--- src/rtl/pwr_seq_pkg.sv ---
// Shared encodings for the power-enable sequencer: activity-pattern modes and FSM states.
package pwr_seq_pkg;

    localparam logic [1:0] MODE_RAMP  = 2'd0;
    localparam logic [1:0] MODE_SWEEP = 2'd1;
    localparam logic [1:0] MODE_ALL   = 2'd2;
    localparam logic [1:0] MODE_RSVD  = 2'd3;

    typedef enum logic [1:0] {
        ST_IDLE = 2'd0,
        ST_GAP  = 2'd1,
        ST_ON   = 2'd2
    } state_e;

endpackage

--- src/rtl/pwr_pattern_gen.sv ---
// Combinational enable-pattern lookup: thermometer (RAMP), one-hot (SWEEP) or all-on (ALL).
module pwr_pattern_gen
    import pwr_seq_pkg::*;
#(
    parameter int unsigned NUM_MODULES = 32,
    parameter int unsigned STEP_W      = 5
) (
    input  logic [1:0]             mode_i,
    input  logic [STEP_W-1:0]      step_i,
    output logic [NUM_MODULES-1:0] pattern_o
);

    // NOTE: assigning the whole output before the loop keeps every bit driven on every path, so no latch is inferred.
    always_comb begin
        pattern_o = '0;
        for (int i = 0; i < NUM_MODULES; i++) begin
            case (mode_i)
                MODE_RAMP:  pattern_o[i] = (i <= int'(step_i));
                MODE_SWEEP: pattern_o[i] = (i == int'(step_i));
                MODE_ALL:   pattern_o[i] = 1'b1;
                default:    pattern_o[i] = 1'b0;
            endcase
        end
    end

endmodule

--- src/rtl/pwr_en_sequencer.sv ---
// Steps the user-array power-enable vector through RAMP/SWEEP/ALL patterns with a
// programmed ON dwell and optional all-off gap per step; all outputs are registered.
module pwr_en_sequencer
    import pwr_seq_pkg::*;
#(
    parameter int unsigned NUM_MODULES = 32,
    parameter int unsigned CNT_W       = 32,
    parameter int unsigned STEP_W      = (NUM_MODULES > 1) ? $clog2(NUM_MODULES) : 1
) (
    input  logic                   clk100m,
    input  logic                   rstn,
    input  logic                   start,
    input  logic                   abort,
    input  logic [1:0]             mode,
    input  logic [CNT_W-1:0]       dwell_cycles,
    input  logic [CNT_W-1:0]       gap_cycles,
    output logic [NUM_MODULES-1:0] pwr_en_out,
    output logic [STEP_W-1:0]      step_idx,
    output logic                   step_strobe,
    output logic                   busy,
    output logic                   done
);

    localparam logic [STEP_W-1:0] LAST_STEP = STEP_W'(NUM_MODULES - 1);

    // A programmed dwell of zero still holds the pattern for one cycle.
    function automatic logic [CNT_W-1:0] dwell_load(input logic [CNT_W-1:0] dwell);
        return (dwell == '0) ? '0 : dwell - CNT_W'(1);
    endfunction

    state_e                 state_q, state_d;
    logic [1:0]             mode_q, mode_d;
    logic [CNT_W-1:0]       dwell_q, dwell_d;
    logic [CNT_W-1:0]       gap_q, gap_d;
    logic [CNT_W-1:0]       cnt_q, cnt_d;
    logic [STEP_W-1:0]      step_q, step_d;
    logic [STEP_W-1:0]      step_idx_q, step_idx_d;
    logic [NUM_MODULES-1:0] pwr_en_q, pwr_en_d;
    logic                   strobe_q, strobe_d;
    logic                   busy_q, busy_d;
    logic                   done_q, done_d;

    logic                   is_last;
    logic [1:0]             pat_mode;
    logic [NUM_MODULES-1:0] pattern;

    assign is_last  = (mode_q == MODE_ALL) ? (step_q == '0) : (step_q == LAST_STEP);
    // On the accepting edge the mode register is not loaded yet, so look at the input.
    assign pat_mode = (state_q == ST_IDLE) ? mode : mode_q;

    pwr_pattern_gen #(
        .NUM_MODULES (NUM_MODULES),
        .STEP_W      (STEP_W)
    ) u_pattern (
        .mode_i    (pat_mode),
        .step_i    (step_d),
        .pattern_o (pattern)
    );

    always_comb begin
        state_d    = state_q;
        mode_d     = mode_q;
        dwell_d    = dwell_q;
        gap_d      = gap_q;
        cnt_d      = cnt_q;
        step_d     = step_q;
        step_idx_d = step_idx_q;
        strobe_d   = 1'b0;
        done_d     = 1'b0;

        if (abort) begin
            state_d = ST_IDLE;
            if (state_q != ST_IDLE) begin
                step_d     = '0;
                step_idx_d = '0;
            end
        end else begin
            case (state_q)
                ST_IDLE: begin
                    if (start && (mode != MODE_RSVD)) begin
                        mode_d     = mode;
                        dwell_d    = dwell_cycles;
                        gap_d      = gap_cycles;
                        step_d     = '0;
                        step_idx_d = '0;
                        if (gap_cycles != '0) begin
                            state_d = ST_GAP;
                            cnt_d   = gap_cycles - CNT_W'(1);
                        end else begin
                            state_d  = ST_ON;
                            cnt_d    = dwell_load(dwell_cycles);
                            strobe_d = 1'b1;
                        end
                    end
                end
                ST_GAP: begin
                    if (cnt_q == '0) begin
                        state_d  = ST_ON;
                        cnt_d    = dwell_load(dwell_q);
                        strobe_d = 1'b1;
                    end else begin
                        cnt_d = cnt_q - CNT_W'(1);
                    end
                end
                ST_ON: begin
                    if (cnt_q == '0) begin
                        if (is_last) begin
                            state_d = ST_IDLE;
                            done_d  = 1'b1;
                        end else begin
                            step_d = step_q + STEP_W'(1);
                            if (gap_q != '0) begin
                                state_d = ST_GAP;
                                cnt_d   = gap_q - CNT_W'(1);
                            end else begin
                                cnt_d    = dwell_load(dwell_q);
                                strobe_d = 1'b1;
                            end
                        end
                    end else begin
                        cnt_d = cnt_q - CNT_W'(1);
                    end
                end
                default: state_d = ST_IDLE;
            endcase
        end

        // The visible step number only advances when its ON phase begins.
        if (strobe_d) begin
            step_idx_d = step_d;
        end
        busy_d   = (state_d != ST_IDLE);
        pwr_en_d = (state_d == ST_ON) ? pattern : '0;
    end

    // NOTE: non-blocking assignments make every register sample the pre-edge values, so ordering here does not matter.
    always_ff @(posedge clk100m or negedge rstn) begin
        if (!rstn) begin
            state_q    <= ST_IDLE;
            mode_q     <= MODE_RAMP;
            dwell_q    <= '0;
            gap_q      <= '0;
            cnt_q      <= '0;
            step_q     <= '0;
            step_idx_q <= '0;
            pwr_en_q   <= '0;
            strobe_q   <= 1'b0;
            busy_q     <= 1'b0;
            done_q     <= 1'b0;
        end else begin
            state_q    <= state_d;
            mode_q     <= mode_d;
            dwell_q    <= dwell_d;
            gap_q      <= gap_d;
            cnt_q      <= cnt_d;
            step_q     <= step_d;
            step_idx_q <= step_idx_d;
            pwr_en_q   <= pwr_en_d;
            strobe_q   <= strobe_d;
            busy_q     <= busy_d;
            done_q     <= done_d;
        end
    end

    assign pwr_en_out  = pwr_en_q;
    assign step_idx    = step_idx_q;
    assign step_strobe = strobe_q;
    assign busy        = busy_q;
    assign done        = done_q;

endmodule

--- config.mk ---
export PLATFORM = asap7
export DESIGN_NAME = pwr_en_sequencer
export DESIGN_NICKNAME = d
export VERILOG_FILES = /design/src/rtl/pwr_seq_pkg.sv /design/src/rtl/pwr_pattern_gen.sv /design/src/rtl/pwr_en_sequencer.sv
export SDC_FILE = /design/constraint.sdc
export NUM_CORES = 1
export LEC_CHECK = 0
export BUFFER_PORTS_ARGS = -buffer_cell BUFx4_ASAP7_75t_R
export CAP_MARGIN = 0
export CORE_AREA = 1 1 20.1 20.3
export CORNER = TC
export DETAILED_ROUTE_END_ITERATION = 7
export DIE_AREA = 0 0 21.1 21.3
export SETUP_SLACK_MARGIN = 15.0
export SYNTH_ARGS = -nofsm -noshare
export SYNTH_HDL_FRONTEND = slang
export SYNTH_SLANG_ARGS = --single-unit
--- constraint.sdc ---
# times in ps, capacitances in fF
create_clock -name clk100m -period 624 [get_ports clk100m]
set_input_delay 187.2 -clock clk100m [delete_from_list [all_inputs] [get_ports clk100m]]
set_output_delay 187.2 -clock clk100m [all_outputs]
set_load 3 [all_outputs]
--- asap7_excerpts/config.mk ---
# From asap7/config.mk (excerpt)
# The design's config.mk overrides what is set with ?=.
export DONT_USE_CELLS          = *x1p*_ASAP7* *xp*_ASAP7*
export DONT_USE_CELLS          += SDF* ICG*
export MIN_ROUTING_LAYER       ?= M2
export MIN_CLK_ROUTING_LAYER   ?= M4
export MAX_ROUTING_LAYER       ?= M7
--- asap7_excerpts/tech.lef ---
# From asap7/lef/asap7_tech_1x_201209.lef (excerpt)
LAYER M1
  TYPE ROUTING ;
  DIRECTION VERTICAL ;
  PITCH 0.036 ;
  WIDTH 0.018 ;
END M1
LAYER M2
  TYPE ROUTING ;
  DIRECTION HORIZONTAL ;
  WIDTH 0.018 ;
  PITCH 0.045 0.036 ;
END M2
LAYER M3
  TYPE ROUTING ;
  DIRECTION VERTICAL ;
  PITCH 0.036 ;
  WIDTH 0.018 ;
END M3
LAYER M4
  TYPE ROUTING ;
  DIRECTION HORIZONTAL ;
  PITCH 0.048 ;
  WIDTH 0.024 ;
END M4
LAYER M5
  TYPE ROUTING ;
  DIRECTION VERTICAL ;
  PITCH 0.048 ;
  WIDTH 0.024 ;
END M5
LAYER M6
  TYPE ROUTING ;
  DIRECTION HORIZONTAL ;
  PITCH 0.064 ;
  WIDTH 0.032 ;
END M6
LAYER M7
  TYPE ROUTING ;
  DIRECTION VERTICAL ;
  PITCH 0.064 ;
  WIDTH 0.032 ;
  TYPE ROUTING ;
  DIRECTION VERTICAL ;
END M7
# From asap7/lef/asap7sc7p5t_28_R_1x_220121a.lef (excerpt)
SITE asap7sc7p5t
  CLASS CORE ;
  SIZE 0.054 BY 0.270 ;
END asap7sc7p5t
--- asap7_excerpts/setRC.tcl ---
# From asap7/setRC.tcl (excerpt)
# kohm/um and fF/um, for estimates until the routed wires are extracted.
set_layer_rc -layer M2 -resistance 4.62311E-02 -capacitance 1.84542E-01
set_layer_rc -layer M3 -resistance 3.63251E-02 -capacitance 1.53955E-01
set_layer_rc -layer M4 -resistance 2.03083E-02 -capacitance 1.89434E-01
set_layer_rc -layer M5 -resistance 1.93005E-02 -capacitance 1.71593E-01
set_layer_rc -layer M6 -resistance 1.18619E-02 -capacitance 1.76146E-01
set_layer_rc -layer M7 -resistance 1.25311E-02 -capacitance 1.47030E-01
set_wire_rc -signal -resistance 3.23151E-02 -capacitance 1.73323E-01
set_wire_rc -clock -resistance 5.13971E-02 -capacitance 1.44549E-01
--- asap7_excerpts/cells.lib ---
/* Parts of the Liberty data used for synthesis and timing (excerpt, values as in the source). It
   holds, for a selection of cell families, the type with the most instances after synthesis. Some
   cells of the worst setup path after layout are included. Some of that path's arcs have their
   delay table, in full. Where several tables fit an arc's edges, the slowest sets its delay; tables
   that set no delay on this path are left out. All files have the units and conditions of the
   first. Other cells, attributes and tables are omitted. */
/* asap7/lib/NLDM/asap7sc7p5t_AO_RVT_TT_nldm_211120.lib.gz */
library (asap7sc7p5t_AO_RVT_TT_nldm_211120) {
  delay_model : table_lookup;
  capacitive_load_unit (1,ff);
  leakage_power_unit : "1pW";
  time_unit : "1ps";
  voltage_unit : "1V";
  nom_temperature : 25;
  nom_voltage : 0.7;
  operating_conditions (PVT_0P7V_25C) {
    process : 1;
    temperature : 25;
    voltage : 0.7;
  }
  lu_table_template (delay_template_7x7_x1) {
    variable_1 : input_net_transition;
    variable_2 : total_output_net_capacitance;
  }
  cell (AO21x1_ASAP7_75t_R) {
    area : 0.08748;
    leakage_power () {
      value : 121.333;
    }
    pin (Y) {
      direction : output;
      function : "(A1 * A2) + (B)";
      max_capacitance : 46.08;
    }
    pin (A1) {
      direction : input;
      capacitance : 0.556025;
      rise_capacitance : 0.556025;
      fall_capacitance : 0.547479;
    }
    pin (A2) {
      direction : input;
      capacitance : 0.57002;
      rise_capacitance : 0.57002;
      fall_capacitance : 0.56961;
    }
    pin (B) {
      direction : input;
      capacitance : 0.570737;
      rise_capacitance : 0.56451;
      fall_capacitance : 0.570737;
    }
  }
  cell (AO32x1_ASAP7_75t_R) {
    area : 0.11664;
    pin (Y) {
      direction : output;
      function : "(A1 * A2 * A3) + (B1 * B2)";
      max_capacitance : 46.08;
      timing () {
        related_pin : "B1";
        timing_sense : positive_unate;
        timing_type : combinational;
        when : "(A1 * A2 * !A3 * B2)";
        cell_rise (delay_template_7x7_x1) {
          index_1 ("5, 10, 20, 40, 80, 160, 320");
          index_2 ("0.72, 1.44, 2.88, 5.76, 11.52, 23.04, 46.08");
          values ( \
            "22.8149, 26.7738, 33.4418, 45.3879, 68.2993, 113.722, 204.447", \
            "24.3975, 28.3548, 35.023, 46.9816, 69.9003, 115.316, 206.045", \
            "27.4928, 31.416, 38.1013, 50.0674, 72.9911, 118.434, 209.165", \
            "33.0769, 37.0781, 43.7982, 55.8024, 78.7495, 124.196, 214.93", \
            "40.7469, 44.8893, 51.7971, 64.0527, 87.1666, 132.56, 223.269", \
            "51.1374, 55.6037, 62.7377, 75.0763, 98.302, 144.04, 234.783", \
            "64.6468, 69.7932, 77.6064, 90.3568, 113.556, 159.222, 250.264" \
          );
        }
      }
    }
    pin (A1) {
      direction : input;
      capacitance : 0.502399;
      rise_capacitance : 0.498511;
      fall_capacitance : 0.502399;
    }
    pin (A2) {
      direction : input;
      capacitance : 0.416872;
      rise_capacitance : 0.416872;
      fall_capacitance : 0.413182;
    }
    pin (A3) {
      direction : input;
      capacitance : 0.465327;
      rise_capacitance : 0.465327;
      fall_capacitance : 0.461051;
    }
    pin (B1) {
      direction : input;
      capacitance : 0.443051;
      rise_capacitance : 0.443051;
      fall_capacitance : 0.443037;
    }
    pin (B2) {
      direction : input;
      capacitance : 0.401133;
      rise_capacitance : 0.401133;
      fall_capacitance : 0.395474;
    }
  }
}
/* asap7/lib/NLDM/asap7sc7p5t_INVBUF_RVT_TT_nldm_220122.lib.gz */
library (asap7sc7p5t_INVBUF_RVT_TT_nldm_211120) {
  lu_table_template (delay_template_7x7_x1) {
    variable_1 : input_net_transition;
    variable_2 : total_output_net_capacitance;
  }
  cell (INVx3_ASAP7_75t_R) {
    area : 0.0729;
    pin (Y) {
      direction : output;
      function : "!A";
      max_capacitance : 92.16;
      timing () {
        related_pin : "A";
        timing_sense : negative_unate;
        timing_type : combinational;
        cell_fall (delay_template_7x7_x1) {
          index_1 ("5, 10, 20, 40, 80, 160, 320");
          index_2 ("1.44, 2.88, 5.76, 11.52, 23.04, 46.08, 92.16");
          values ( \
            "5.02483, 6.60537, 9.76791, 16.0529, 28.5313, 53.49, 103.442", \
            "6.43062, 8.34563, 11.4836, 17.7814, 30.2874, 55.1746, 105.261", \
            "8.38607, 10.9878, 14.9703, 21.4408, 33.7908, 58.6813, 108.671", \
            "10.9016, 14.5221, 19.9901, 28.1584, 40.9919, 65.9456, 115.663", \
            "14.0775, 19.1248, 26.7309, 38.0251, 54.6368, 79.9239, 129.536", \
            "18.0532, 24.9279, 35.4328, 51.2369, 74.2073, 107.778, 158.647", \
            "22.4354, 31.8208, 46.311, 68.1924, 99.9926, 145.174, 213.178" \
          );
        }
      }
    }
    pin (A) {
      direction : input;
      capacitance : 1.76686;
      rise_capacitance : 1.76574;
      fall_capacitance : 1.76686;
    }
  }
}
/* asap7/lib/NLDM/asap7sc7p5t_SEQ_RVT_TT_nldm_220123.lib */
library (asap7sc7p5t_SEQ_RVT_TT_nldm_220123) {
  cell (DFFASRHQNx1_ASAP7_75t_R) {
    area : 0.37908;
    leakage_power () {
      value : 288.555;
    }
    pin (QN) {
      direction : output;
      function : "IQN";
      max_capacitance : 46.08;
    }
    pin (CLK) {
      direction : input;
      capacitance : 0.462899;
      rise_capacitance : 0.462899;
      fall_capacitance : 0.461096;
    }
    pin (D) {
      direction : input;
      capacitance : 0.561679;
      rise_capacitance : 0.561679;
      fall_capacitance : 0.558755;
    }
    pin (RESETN) {
      direction : input;
      capacitance : 0.73979;
      rise_capacitance : 0.73979;
      fall_capacitance : 0.737324;
    }
    pin (SETN) {
      direction : input;
      capacitance : 1.07945;
      rise_capacitance : 1.07724;
      fall_capacitance : 1.07945;
    }
    ff (IQN,IQNN) {
      clear : "!SETN";
      clocked_on : "CLK";
      next_state : "!D";
      preset : "!RESETN";
    }
  }
}
/* asap7/lib/NLDM/asap7sc7p5t_SIMPLE_RVT_TT_nldm_211120.lib.gz */
library (asap7sc7p5t_SIMPLE_RVT_TT_nldm_211120) {
  lu_table_template (delay_template_7x7_x1) {
    variable_1 : input_net_transition;
    variable_2 : total_output_net_capacitance;
  }
  cell (NOR2x2_ASAP7_75t_R) {
    area : 0.1458;
    pin (Y) {
      direction : output;
      function : "(!A * !B)";
      max_capacitance : 92.16;
      timing () {
        related_pin : "A";
        timing_sense : negative_unate;
        timing_type : combinational;
        cell_rise (delay_template_7x7_x1) {
          index_1 ("5, 10, 20, 40, 80, 160, 320");
          index_2 ("1.44, 2.88, 5.76, 11.52, 23.04, 46.08, 92.16");
          values ( \
            "9.42473, 12.3153, 18.0024, 29.2776, 51.7681, 96.7169, 186.599", \
            "10.9319, 13.8412, 19.5567, 30.8409, 53.3391, 98.3042, 188.183", \
            "13.3093, 16.5588, 22.3175, 33.6461, 56.1678, 101.148, 191.059", \
            "16.4824, 20.3832, 27.1956, 38.9716, 61.5099, 106.616, 196.553", \
            "20.5685, 25.7308, 34.2541, 48.2989, 72.3096, 117.356, 207.345", \
            "25.0246, 32.1889, 43.6669, 61.4673, 90.4907, 138.681, 228.939", \
            "29.5983, 39.4457, 55.1439, 79.2723, 115.73, 174.693, 270.315" \
          );
        }
      }
    }
    pin (A) {
      direction : input;
      capacitance : 1.93079;
      rise_capacitance : 1.86264;
      fall_capacitance : 1.93079;
    }
    pin (B) {
      direction : input;
      capacitance : 2.05083;
      rise_capacitance : 2.05083;
      fall_capacitance : 2.04352;
    }
  }
  cell (XNOR2x2_ASAP7_75t_R) {
    area : 0.16038;
    leakage_power () {
      value : 236.537;
    }
    pin (Y) {
      direction : output;
      function : "(A * B) + (!A * !B)";
      max_capacitance : 92.16;
    }
    pin (A) {
      direction : input;
      capacitance : 0.972655;
      rise_capacitance : 0.968393;
      fall_capacitance : 0.972655;
    }
    pin (B) {
      direction : input;
      capacitance : 0.940348;
      rise_capacitance : 0.940348;
      fall_capacitance : 0.83577;
    }
  }
}
* Use of the excerpt's cells after synthesis *
cells by type
  cell              number  total area (sq um)
  DFFASRHQNx1       145     54.967
  AO21x1            139     12.160
  XNOR2x2           93      14.915
  AO32x1            38      4.432
  NOR2x2            1       0.146
  INVx3             1       0.073
  other types (43)  775     74.460
  total             1,192   161.153

* Worst setup path after layout, arc by arc *
With extracted wires. A load is pins plus wire; the timer also models wire resistance, so a delay can differ from the table's value at that load.

start of the path
  path kind = register to register
  clock arrival at the launching flip-flop = 86.8 ps

arcs
  cell         timing arc  edge in and out  input wire delay (ps)  input transition (ps)  fanout  load capacitance (fF)  cell delay (ps)  arrival at the output (ps)
  DFFASRHQNx1  CLK->QN     rise->rise       0.0                    16.0                   4       3.21                   70.2             157.0
  AND5x1       B->Y        rise->rise       0.5                    42.9                   6       4.94                   61.7             219.2
  AND4x1       C->Y        rise->rise       1.1                    53.9                   12      11.74                  84.0             304.2
  AND3x1       A->Y        rise->rise       2.6                    114.1                  12      10.21                  81.4             388.2
  BUFx3        A->Y        rise->rise       1.0                    99.2                   8       9.71                   46.6             435.9
  NOR2x1       A->Y        rise->fall       1.1                    36.1                   1       0.94                   18.3             455.3
  OA31x2       A2->Y       fall->fall       0.1                    22.9                   2       2.73                   31.3             486.7
  NOR2x2       A->Y        fall->rise       0.3                    20.4                   2       3.19                   17.2             504.1
  INVx3        A->Y        rise->fall       0.2                    22.6                   34      31.93                  40.0             544.4
  NAND2x1      A->Y        fall->rise       7.8                    86.2                   1       0.53                   28.5             580.6
  AO32x1       B1->Y       rise->rise       0.1                    27.8                   1       0.62                   29.1             609.8

at the end point
  data arrival time = 609.9 ps
  required time = 690.9 ps
  path slack = 81.0 ps

==> impl_metrics.csv <==
group,metric,value,unit
placed_design,port_buffers,109,
timing,max_freq,1.84,GHz
routing,drt_iter0_markers,360,
routing,routed_via_density,8.20,
critical_path,r2r-start,"cnt_q[2]$_DFFE_PN0P_",
cells_and_area,fin_cells,1573,
pwr,ir_worst_vdd,1.82,mV
logic_synthesis,yosys_warnings,1,
critical_path,required,691,ps
die,die_h,21.3,microns
critical_path,cp_max_fo,34,
logic_synthesis,syn-instance-count,1192,
timing,relSlewSlack,1.16,%
critical_path,worstSetupStartpoint,"cnt_q[2]$_DFFE_PN0P_",
logic_synthesis,synth-adder-area-share,0,%
routing,drcViolationCount,0,
timing,fin_crit_sh,87.0,%
routing,ant_nets,0,
cts,cts.sinks,145,
critical_path,crit_type,"reg -> reg",
routing,via_count,12900,
routing,wire_per_inst,2.74,microns
logic_synthesis,synth-compound-area-share,25.1,%
die,start_util,44.1,%
cts,cts_tree,"done",
logic_synthesis,synth_area,161,sq um
logic_synthesis,synth_commonest_cells,"145 x DFFASRHQNx1, 139 x AO21x1, 93 x XNOR2x2",
grt,grt-ovfl-total,0,
cts,numCtsBuffers,17,
grt,grt_pass1_wl,6460,microns
cts,postCtsSetupBuffers,0,
timing,setup-tns-final,0,ps
timing,hold_viol,0,
cts,clkTransAtPathRegs,16,ps
cells_and_area,nets,1488,
cts,h-tree-depth,4,
logic_synthesis,yosysTopAreaCell,"DFFASRHQNx1",
cts,ctsHoldBuffers,0,
pwr,p_leak,136,nW
die,boundaryPins,110,
flow_run,cap_violations,0,
logic_synthesis,async_reset_ff_share,100,%
grt,grt_pass1_vias,11300,
cells_and_area,drive_gt1_share,31.2,%
cells_and_area,diodes,0,
min_path,worstHoldStart,"step_idx[2]$_DFFE_PN0P_",
logic_synthesis,yosys.area_share.simple,25.5,%
pwr,p_per_area,4550,mW/mm^2
logic_synthesis,synth_top_area_share,34.1,%
timing,tightest_slew,316,ps
cts,root_buffer,"BUFx4",
critical_path,rrSetupSlack,81,ps
die,coreArea,365,sq um
grt,grt_max_degree,73,
timing,slew_violations,0,
die,rows,71,
placed_design,place_area,180,sq um
routing,drtPass1Iterations,5,
timing,setup_viol,0,
critical_path,end_kind,"flop",
logic_synthesis,ys_types,49,
cts,cts_resized,0,
logic_synthesis,synth_ff_type,"DFFASRHQNx1",
min_path,min_path_type,"reg -> reg",
cts,clk_latency,88,ps
logic_synthesis,ys_seq_area_share,34.1,%
outcome,outcome,"complete, no violations",
timing,period_needed,543,ps
logic_synthesis,synth_comb_area_leader,"simple AND/OR/NAND/NOR gates",
die,die_x,21.1,microns
placed_design,gp_congestion,0.604,
logic_synthesis,synth_seq_cells,145,
logic_synthesis,postSynthAreaPerCell,0.135,sq um
logic_synthesis,synth_area_leaders,"DFFASRHQNx1 34%, XNOR2x2 9.3%, AO21x1 7.5%, AND3x1 4.3%, OA21x2 4.1%",
placed_design,dpl.hpwl,3300,microns
timing,rsz0062_at_grt,"no",
cts,clockBufferDepth,2,
timing,skew,5.56,ps
critical_path,cp-start-kind,"flop",
logic_synthesis,synth-xor-area-share,9.96,%
cells_and_area,area_delta_synth_final,14.5,%
die,die_area,449,sq um
routing,wirelength,4320,microns
critical_path,crit_arrival,610,ps
logic_synthesis,yosysMostFrequentCell,"DFFASRHQNx1",
grt,grtUsageTotal,11.5,%
placed_design,dpl.cell_count,1541,
cells_and_area,final_area,185,sq um
-- per-layer routing --
layer | wire, microns | GRT usage (%) | vias up
M2 | 1630 | 26.6 | 7253
M1 | - | - | 4649
M6 | 0 | 0 | 0
M4 | 444 | 3.06 | 102
M7 | 0 | 0 | -
M5 | 90 | 2.43 | 0
M3 | 2160 | 23.9 | 890
-- sequential cells by signal (all words and copies together) (netlist names) --
| signal | cells |
|---|---|
| cnt_q | 32 |
| step_q | 5 |
| step_strobe | 1 |
| dwell_q | 32 |
| mode_q | 2 |
| busy | 1 |
| done | 1 |
| state_q | 2 |
| step_idx | 5 |
| gap_q | 32 |
| pwr_en_out | 32 |
-- critical path, stage by stage (launching register included) --
cell and delay [ps]:
DFFASRHQNx1 70, AND5x1 62, AND4x1 84, AND3x1 81, BUFx3 47, NOR2x1 18, OA31x2 31, NOR2x2 17
INVx3 40, NAND2x1 29, AO32x1 29
-- logic make-up after synthesis --
group / Yosys count
AO/OA/AOI/OAI: 367
XOR/XNOR: 100
buffers and inverters: 144
flip-flops: 145
other: 1
AND/OR/NAND/NOR: 435
-- area by class of cell --
class | instances | area (sq um)
fillers | 1989 | 181
multi-input cells | 902 | 97.5
clock buffers | 21 | 3.79
well taps | 142 | 4.14
clock inverters | 11 | 0.991
flip-flops and latches | 145 | 55.0
inverters | 75 | 3.34
repair buffers | 132 | 13.5
tie cells | 145 | 6.34
-- power breakdown --
group,total [W],internal (W),switching (W)
Combinational,0.000256,0.000141,0.000116
Clock,0.000250,0.000132,0.000118
Sequential,0.000332,0.000263,0.0000689
Total,0.000839,0.000536,0.000303
-- layout by cell type, fill, tap and decap left out, drive strengths merged, types with 14 or more instances in the layout --
| master | count |
|---|---|
| OR2 | 17 |
| DFFASRHQN | 145 |
| AND5 | 24 |
| AO21 | 139 |
| OR4 | 26 |
| BUF | 153 |
| AOI21 | 25 |
| AND4 | 43 |
| TIEHI | 145 |
| INV | 86 |
| AND3 | 80 |
| AO32 | 38 |
| NAND2 | 53 |
| OA21 | 64 |
| XNOR2 | 94 |
| OR3 | 39 |
| AND2 | 61 |
| NOR2 | 75 |
| OAI21 | 28 |
| OA211 | 14 |
-- through the flow --
step / setup slack (ps) / total power [W] / utilization, % / hold WS, ps
detailed placement: 48.0 / 0.000590 / 49.2 / 57.7
global placement: 50.7 / 0.000588 / 49.2 / 58.6
global route: 69.5 / 0.000867 / 50.5 / 59.0
finish: 81.0 / 0.000839 / 50.5 / 57.8
CTS: 92.3 / 0.000840 / 50.5 / 57.8
floorplan: 77.4 / 0.000535 / - / 55.7
-- final timing paths --
path / endpoint / cells after the start
min in group asynchronous: step_idx[2]$_DFFE_PN0P_ / 1
worst min register to register: step_idx[2]$_DFFE_PN0P_ / 1
worst max-delay path: cnt_q[4]$_DFFE_PN0P_ / 10
worst max register to register: cnt_q[4]$_DFFE_PN0P_ / 10
max in group asynchronous: dwell_q[21]$_DFFE_PN0P_ / 2
worst min-delay path: step_idx[2]$_DFFE_PN0P_ / 1
No activity file was read; power rests on OpenSTA's default activity.
